$ cat config.mk
export PLATFORM = asap7
export DESIGN_NAME = mult_div
export DESIGN_NICKNAME = d
export VERILOG_FILES = /design/src/rtl/mult_div.sv
export SDC_FILE = /design/constraint.sdc
export NUM_CORES = 1
export LEC_CHECK = 0
export BUFFER_PORTS_ARGS = -buffer_cell BUFx2_ASAP7_75t_R
export CAP_MARGIN = 15
export CORE_MARGIN = 1
export CORE_UTILIZATION = 31
export CORNER = BC
export CTS_CLUSTER_SIZE = 16
export DETAILED_ROUTE_END_ITERATION = 10
export SLEW_MARGIN = 10
export SYNTH_ARGS = -nofsm -noshare
export SYNTH_HDL_FRONTEND = slang
export SYNTH_SLANG_ARGS = --single-unit
$ cat constraint.sdc
# times in ps, capacitances in fF
create_clock -name clk -period 570 [get_ports clk]
set_input_delay 57 -clock clk [delete_from_list [all_inputs] [get_ports clk]]
set_output_delay 57 -clock clk [all_outputs]
set_load 1 [all_outputs]
$ cat src/rtl/mult_div.sv
// Iterative radix-2 multiply/divide unit for MULT, MULTU, DIV and DIVU.
// One shift-add (multiply) or restoring subtract-shift (divide) step per clock.
module mult_div #(
    parameter int DATA_WIDTH = 32,
    parameter int CNT_WIDTH  = 5
) (
    input  logic                        clk,
    input  logic                        rst,
    input  logic                        en,
    input  logic [5:0]                  funct,
    input  logic [DATA_WIDTH-1:0]       operand_1,
    input  logic [DATA_WIDTH-1:0]       operand_2,
    input  logic                        flush,
    input  logic                        advance,
    output logic                        done,
    output logic [2*DATA_WIDTH-1:0]     result
);

    localparam int W = DATA_WIDTH;
    localparam logic [5:0] F_MULT  = 6'h18;
    localparam logic [5:0] F_MULTU = 6'h19;
    localparam logic [5:0] F_DIV   = 6'h1A;
    localparam logic [5:0] F_DIVU  = 6'h1B;

    typedef enum logic [1:0] {IDLE = 2'd0, BUSY = 2'd1, DONE = 2'd2} state_t;

    state_t               state_q, state_d;
    logic [CNT_WIDTH-1:0] counter_q, counter_d;
    logic                 done_q, done_d;
    logic [2*W-1:0]       result_q, result_d;
    logic [2*W-1:0]       acc_q, acc_d;
    logic [W-1:0]         opb_q, opb_d;
    logic [W-1:0]         op1_raw_q, op1_raw_d;
    logic                 is_div_q, is_div_d;
    logic                 neg_q, neg_d;
    logic                 neg_rem_q, neg_rem_d;
    logic                 dz_q, dz_d;

    logic                 is_mul_s, is_divop_s, signed_s, start_s;
    logic [W:0]           mul_sum_s, rem_sh_s, rem_new_s;
    logic                 ge_s;
    logic [2*W-1:0]       step_s, final_s;
    logic [W-1:0]         mag1_s, mag2_s;

    function automatic logic [W-1:0] magnitude(input logic [W-1:0] v, input logic sgn);
        logic [W-1:0] m;
        if (sgn && v[W-1]) begin
            m = ~v + W'(1);
        end else begin
            m = v;
        end
        return m;
    endfunction

    // Decode the funct field and form the start qualifier
    always_comb begin
        is_mul_s   = (funct == F_MULT) || (funct == F_MULTU);
        is_divop_s = (funct == F_DIV)  || (funct == F_DIVU);
        signed_s   = (funct == F_MULT) || (funct == F_DIV);
        start_s    = (state_q == IDLE) && en && (is_mul_s || is_divop_s) && !flush;
        mag1_s     = magnitude(operand_1, signed_s);
        mag2_s     = magnitude(operand_2, signed_s);
    end

    // One radix-2 iteration plus the sign-corrected final result
    always_comb begin
        mul_sum_s = {1'b0, acc_q[2*W-1:W]} + (acc_q[0] ? {1'b0, opb_q} : {(W+1){1'b0}});
        // Remainder needs W+1 bits after the shift since it can reach 2*divisor-1
        rem_sh_s  = {acc_q[2*W-1:W], acc_q[W-1]};
        ge_s      = rem_sh_s >= {1'b0, opb_q};
        if (ge_s) begin
            rem_new_s = rem_sh_s - {1'b0, opb_q};
        end else begin
            rem_new_s = rem_sh_s;
        end
        if (is_div_q) begin
            step_s = {rem_new_s[W-1:0], acc_q[W-2:0], ge_s};
        end else begin
            step_s = {mul_sum_s, acc_q[W-1:1]};
        end
        if (is_div_q && dz_q) begin
            final_s = {op1_raw_q, {W{1'b1}}};
        end else if (is_div_q) begin
            final_s[2*W-1:W] = neg_rem_q ? (~step_s[2*W-1:W] + W'(1)) : step_s[2*W-1:W];
            final_s[W-1:0]   = neg_q ? (~step_s[W-1:0] + W'(1)) : step_s[W-1:0];
        end else begin
            final_s = neg_q ? (~step_s + (2*W)'(1)) : step_s;
        end
    end

    // Next-state and register updates for the IDLE/BUSY/DONE sequence
    always_comb begin
        state_d   = state_q;
        counter_d = counter_q;
        done_d    = done_q;
        result_d  = result_q;
        acc_d     = acc_q;
        opb_d     = opb_q;
        op1_raw_d = op1_raw_q;
        is_div_d  = is_div_q;
        neg_d     = neg_q;
        neg_rem_d = neg_rem_q;
        dz_d      = dz_q;
        case (state_q)
            IDLE: begin
                done_d = 1'b0;
                if (start_s) begin
                    state_d   = BUSY;
                    counter_d = CNT_WIDTH'(0);
                    is_div_d  = is_divop_s;
                    op1_raw_d = operand_1;
                    neg_d     = signed_s && (operand_1[W-1] ^ operand_2[W-1]);
                    neg_rem_d = signed_s && is_divop_s && operand_1[W-1];
                    dz_d      = is_divop_s && (operand_2 == W'(0));
                    if (is_divop_s) begin
                        acc_d = {{W{1'b0}}, mag1_s};
                        opb_d = mag2_s;
                    end else begin
                        acc_d = {{W{1'b0}}, mag2_s};
                        opb_d = mag1_s;
                    end
                end else begin
                    state_d = IDLE;
                end
            end
            BUSY: begin
                if (flush) begin
                    state_d = IDLE;
                    done_d  = 1'b0;
                end else begin
                    acc_d     = step_s;
                    counter_d = counter_q + CNT_WIDTH'(1);
                    if (counter_q == CNT_WIDTH'(W - 1)) begin
                        result_d = final_s;
                        done_d   = 1'b1;
                        state_d  = DONE;
                    end else begin
                        state_d = BUSY;
                    end
                end
            end
            DONE: begin
                if (advance || flush) begin
                    state_d = IDLE;
                    done_d  = 1'b0;
                end else begin
                    done_d = 1'b1;
                end
            end
            default: begin
                state_d = IDLE;
                done_d  = 1'b0;
            end
        endcase
    end

    // Control and output registers
    always_ff @(posedge clk or negedge rst) begin
        if (!rst) begin
            state_q   <= IDLE;
            counter_q <= CNT_WIDTH'(0);
            done_q    <= 1'b0;
            result_q  <= {(2*W){1'b0}};
        end else begin
            state_q   <= state_d;
            counter_q <= counter_d;
            done_q    <= done_d;
            result_q  <= result_d;
        end
    end

    // Datapath registers: accumulator, second operand and sign-fix flags
    always_ff @(posedge clk or negedge rst) begin
        if (!rst) begin
            acc_q     <= {(2*W){1'b0}};
            opb_q     <= {W{1'b0}};
            op1_raw_q <= {W{1'b0}};
            is_div_q  <= 1'b0;
            neg_q     <= 1'b0;
            neg_rem_q <= 1'b0;
            dz_q      <= 1'b0;
        end else begin
            acc_q     <= acc_d;
            opb_q     <= opb_d;
            op1_raw_q <= op1_raw_d;
            is_div_q  <= is_div_d;
            neg_q     <= neg_d;
            neg_rem_q <= neg_rem_d;
            dz_q      <= dz_d;
        end
    end

    assign done   = done_q;
    assign result = result_q;

endmodule

* Yosys cells after proc, flatten, opt, wreduce, memory -nomap -nowiden
Cells that the tools add are included. Widths: inputs -> output; s select.
Storage, ports and cells: register bits 204, word-level logic and storage cells 87
Operators by class: add/subtract/negate cells 8, order comparisons 1, equal/unequal tests 11, mux-type cells 27, bitwise gates (word level) 7, reduce and logical (&&, ||, !) cells 22
Operators by type and width (number):
- $mux 64 | 6
- $mux 32 | 8
- $add 32x1->32 const B | 4
- $not 32->32 | 4
- $pmux 64 s2 | 1
- $add 64x1->64 const B | 1
- $not 64->64 | 1
- $add 32x32->33 | 1
- $ge 33x32->1 | 1
- $logic_not 32->1 | 1
- $sub 32x32->32 | 1
- $eq 6x5->1 const B | 4
- $logic_and 1x1->1 | 10
- $mux 5 | 2
- $pmux 5 s2 | 1
- $mux 2 | 3
- $ne 2x2->1 const B | 3
- $pmux 2 s3 | 1
- $reduce_and 3->1 | 2
- $add 5x1->5 const B | 1
- $eq 5x5->1 const B | 1
- $logic_or 1x1->1 | 5
- $mux 1 | 4
- $ne 3x3->1 const B | 1
- other kinds (9) | 9

* Depth between registers and ports, before layout
word-level depth 8, depth in mapped cells 22, depth with buffers taken out 16

* Worst setup path before layout
OpenSTA, ideal clock, no wires.
kind register to register, from register acc_q[0], to register result_q[59] (netlist: result[59]), library setup time 5.9 ps, arrival time 555.9 ps, path slack 8.1 ps, stages on the path, launching flop included 23, path buffers 7, clock period less this slack 561.9 ps, cells stage by stage DFFASRHQNx1 -> BUFx2 -> BUFx3 -> BUFx2 -> BUFx2 -> BUFx2 -> BUFx2 -> OR2x2 -> FAx1 -> AND2x2 -> AO32x1 -> OAI21x1 -> AO22x1 -> OA21x2 -> OA211x2 -> AO221x1 -> AND2x2 -> AND4x1 -> BUFx2 -> AND5x1 -> AO32x1 -> OR4x1 -> OA211x2
On the way: cells in the longest elaborated chain, start to end 8, elaborated cells on any way between the ends 11, those cells by class add/sub (3); mux (6); bitwise (2)
RTL lines:
- start, declared | line 31 | logic [2*W-1:0] acc_q, acc_d;
- start signal, assigned | line 175 | acc_q <= {(2*W){1'b0}};
- $mux 32 | line 67 | mul_sum_s = {1'b0, acc_q[2*W-1:W]} + (acc_q[0] ? {1'b0, opb_q} : {(W+1){1'b0}});
- $add 32x32->33 | line 67
- $mux 64 * | line 76 | if (is_div_q) begin
- $not 64->64 / $not 32->32 (equally long branches) | line 87, 84
- $add 64x1->64 / $add 32x1->32 (equally long branches) | line 87, 84
- $mux 64 / $mux 32 (equally long branches) | line 87, 84
- $mux 64 * | line 83 | end else if (is_div_q) begin
- $mux 64 * | line 81 | if (is_div_q && dz_q) begin
- end signal, assigned | line 163 | result_q <= {(2*W){1'b0}};
- end signal, assigned | line 168 | result_q <= result_d;
- end, declared | line 30 | logic [2*W-1:0] result_q, result_d;
Every way passes the cells marked *; elsewhere a longest branch is shown, timed or not. A chain may end at the register's enable or synchronous reset.

* Worst setup path in the final report
from register acc_q[38], to register result_q[58] (netlist: result[58])
On the way: cells in the longest elaborated chain, start to end 8, elaborated cells on any way between the ends 13, those cells by class add/sub (4); order compare (1); mux (6); bitwise (2)
RTL lines:
- $sub 32x32->32 / $ge 33x32->1 (equally long branches) | line 72, 70
- $mux 32 | line 71 | if (ge_s) begin
- $mux 64 * | line 76
- $not 64->64 / $not 32->32 (equally long branches) | line 87, 84
- $add 64x1->64 / $add 32x1->32 (equally long branches) | line 87, 84
- $mux 64 / $mux 32 (equally long branches) | line 87, 84
- $mux 64 * | line 83
- $mux 64 * | line 81
Marked as above.

==> run summary <==
Starting Density -> 31.2%
Largest area contributor in the netlist -> DFFASRHQNx1_ASAP7_75t_R
Setup skew after layout -> 8.50 ps
Cell types occupying the most area after synthesis -> DFFASRHQNx1_ASAP7_75t_R 25%, XNOR2x2_ASAP7_75t_R 8.8%, AO21x1_ASAP7_75t_R 7.3%
# hold bufs at CTS -> 1
Clock share of power -> 10.9%
Most common cell on crit path -> AO21x1_ASAP7_75t_R
Via-per-instance ratio -> 8.76
Height of the die -> 33.8 um
Slew headroom -> 18.4%
Count of H-tree levels built during CTS -> 1
CP peak stage delay -> 77 ps
Max-slew violation count -> 0
Row count -> 117
HPWL Detailed -> 7.87 mm
Most frequent cells after synthesis -> 260 x AO21x1_ASAP7_75t_R, 204 x DFFASRHQNx1_ASAP7_75t_R, 187 x AND2x2_ASAP7_75t_R
Maximum buffer depth of the clock tree -> 3
Peak fanout along the critical path -> 13
Hold Crit Class -> in2async
Cell internal pwr -> 2.34 mW
Maximum number of pins on one net before global-route repair -> 84
Nets -> 2771
Power share of the combinational group -> 68.8%
TritonCTS clock tree -> done
Crit-path cells -> XNOR2x2 > AND2x2 > OA211x2 > AOI211x1 > AO21x1 > AO21x1 > BUFx3 > AND3x1 > OR3x1 > AND4x2 > AND5x1 > AND5x1 > AO221x1 > OA211x2 > AO21x1
TritonCTS Buffers -> 16
Number of maximum-capacitance violations -> 0
Final hold violation count -> 0
Master of the slowest instance on the critical path -> DFFASRHQNx1_ASAP7_75t_R
Share of post-route cells with drive strength above 1 -> 35.3%
Final weighted congestion in routability-driven placement -> 0.623
Post-synth cell types -> 45
Post-Syn Area -> 313 sq um
Max rail drop VDD -> 4170 uV
Area grow syn2layout -> 7.77%
Die footprint -> 1140 sq um
Sum of negative setup slack -> 0 ps
Synth top area share -> 24.7%
Most common cell in the netlist -> AO21x1_ASAP7_75t_R
Width of the die -> 33.8 um
Switching power -> 2.00 mW
Pwr dens -> 12900 nW/um^2
Setup crit end kind -> register
Post-CTS setup buffer count -> 0
Remaining DRCs -> 0
Clock root cell -> BUFx8_ASAP7_75t_R
Initial drt markers -> 714
Avg WL per Cell -> 3.34 um
Static Leak -> 210 nW
Number of placed I/O pins -> 140
Residual overflow from global routing -> 0
Average cell area after synthesis -> 0.127 sq um
Clock-pin slew of the registers on the worst-case setup and hold paths -> 15 ps
Share of the yosys chip area belonging to registers -> 24.7%
Critical path arrival -> 572 ps
Number of clock sinks -> 204
Achievable frequency -> 1930 MHz
Number of diodes added for antenna fixing -> 0
Final Setup Violations -> 0
Share of total power in sequential cells -> 20.3%
Status -> finished clean
Post-layout min period -> 519 ps
Via count of the first global-routing pass -> 21500
Number of warnings reported in the yosys synthesis log -> 1
Number of vias in the routed layout -> 26200
ANT nets after route -> 0
Buffers added on ports -> 139
Primary FF master, synth -> DFFASRHQNx1_ASAP7_75t_R
Global-route wire length before repair -> 14.1 mm
Critical path start-end classification -> reg2reg
Insertion delay to the later sink of the worst-skew pair -> 69 ps
Post-synthesis register bit count -> 204
Setup repair after global routing missed its margin -> no
Startpoint type of the worst setup path -> register
Number of gates given a new drive strength after cts -> 0
Critical Path RT -> 623 ps
Post-Synthesis Cells -> 2465
Overall power after layout -> 4.35 mW
Switching part of the total power -> 46.1%
Fraction of synthesis flops using an asynchronous set or reset pin -> 100%
GR Util All Layers -> 10.0%
Final wirelength -> 9.98 mm
Ratio of final minimum period to clock period -> 91.1%
Total iterations of the first detailed-routing run -> 4
Area of the placeable core -> 1000 sq um
FF-to-FF setup slack -> 51 ps
Worst-Margin Slew -> 261 ps
[registers in the layout, summed over array words and instances, names as in the netlist]
register   flops
acc_q         64
result        64
op1_raw_q     32
opb_q         32
counter_q      5
state_q        2
done           1
dz_q           1
is_div_q       1
neg_q          1
neg_rem_q      1
[power groups by stage]
stage | Sequential [mW] | Clock, mW | Combinational, mW
finish | 0.881 | 0.476 | 2.99
global route | 0.890 | 0.491 | 3.07
CTS | 0.877 | 0.475 | 2.96
detailed placement | 0.884 | 0 | 2.95
global placement | 0.885 | 0 | 2.95
floorplan | 0.753 | 0 | 2.66
[final timing paths]
check                              from            to  cells after the start
min                                 rst     acc_q[50]                      1
min in group clk           operand_1[3]  op1_raw_q[3]                      2
max reg2reg                   acc_q[38]    result[58]                     15
max in group asynchronous           rst    result[15]                      2
min reg2reg                  result[25]    result[25]                      1
max                           acc_q[38]    result[58]                     15
[cells in the final DEF, fill, tap and decap left out, types with 14 or more instances in the layout]
master / count
AND2x2_ASAP7_75t_R: 187
AND3x1_ASAP7_75t_R: 112
AND4x1_ASAP7_75t_R: 52
AND5x1_ASAP7_75t_R: 18
AO21x1_ASAP7_75t_R: 259
AO221x1_ASAP7_75t_R: 29
AO22x1_ASAP7_75t_R: 34
AO32x1_ASAP7_75t_R: 44
AOI211x1_ASAP7_75t_R: 15
AOI21x1_ASAP7_75t_R: 47
AOI22x1_ASAP7_75t_R: 39
BUFx16f_ASAP7_75t_R: 14
BUFx2_ASAP7_75t_R: 140
BUFx3_ASAP7_75t_R: 57
DFFASRHQNx1_ASAP7_75t_R: 204
INVx1_ASAP7_75t_R: 164
MAJx2_ASAP7_75t_R: 31
NAND2x1_ASAP7_75t_R: 133
NAND3x1_ASAP7_75t_R: 19
NOR2x1_ASAP7_75t_R: 112
OA211x2_ASAP7_75t_R: 66
OA21x2_ASAP7_75t_R: 89
OAI21x1_ASAP7_75t_R: 64
OAI22x1_ASAP7_75t_R: 47
OR2x2_ASAP7_75t_R: 56
OR3x1_ASAP7_75t_R: 85
OR4x1_ASAP7_75t_R: 37
TIEHIx1_ASAP7_75t_R: 204
XNOR2x2_ASAP7_75t_R: 171
XOR2x2_ASAP7_75t_R: 73
[critical path: cells and delay by family (launching register included)]
kind,cells,cell delay [ps]
and+or+nand+nor,6,180
DFF,1,77
AOI/OAI and AO/OA,7,167
buffers and inverters,1,33
xor gates and xnor gates,1,35
[kinds of logic (layout without fill, tap and decap cells)]
kind of cell	count (synthesis)	after routing	share of synthesized area [%]
and+or+nand+nor	833	833	24.7
buffers and inverters	359	386	6.95
xor gates and xnor gates	244	244	12.5
DFF	204	204	24.7
AOI/OAI and AO/OA	791	791	29.7
other	1	204	0.0140
adders and majority gates	33	33	1.43
[layer usage]
| layer | GRT usage, % | wire length [um] | share of wire, % | vias to the layer above |
|---|---|---|---|---|
| M4 | 2.93 | 1210 | 12 | 188 |
| M2 | 24.3 | 3770 | 38 | 15000 |
| M7 | 0 | 0 | 0 | - |
| M6 | 0 | 0 | 0 | 0 |
| M5 | 2.09 | 300 | 3.0 | 0 |
| M3 | 19.6 | 4690 | 47 | 1990 |
| M1 | - | - | - | 9035 |
[stage by stage]
stage / util (%) / instances / instance area [sq um] / setup WS [ps] / hold WS, ps
after global placement: 33.1 / 2968 / 331 / 66.3 / 38.1
after floorplan: - / 2668 / 321 / 8.14 / 37.2
after CTS: 33.6 / 2988 / 337 / 59.1 / 2.04
after global routing: 33.6 / 2988 / 337 / 36.9 / 2.89
after detailed placement: 33.1 / 2968 / 331 / 63.7 / 38.4
final: 33.6 / 2988 / 337 / 50.9 / 2.26
[layout make-up]
class | instances | area [sq um]
Fill cell | 4878 | 664
Multi-Input combinational cell | 1901 | 214
Sequential cell | 204 | 77.3
Timing Repair Buffer | 202 | 16.0
Tie cell | 204 | 8.92
Tap cell | 293 | 8.54
Inverter | 165 | 7.23
Clock buffer | 19 | 5.32
(Power assumes the default switching activity.)
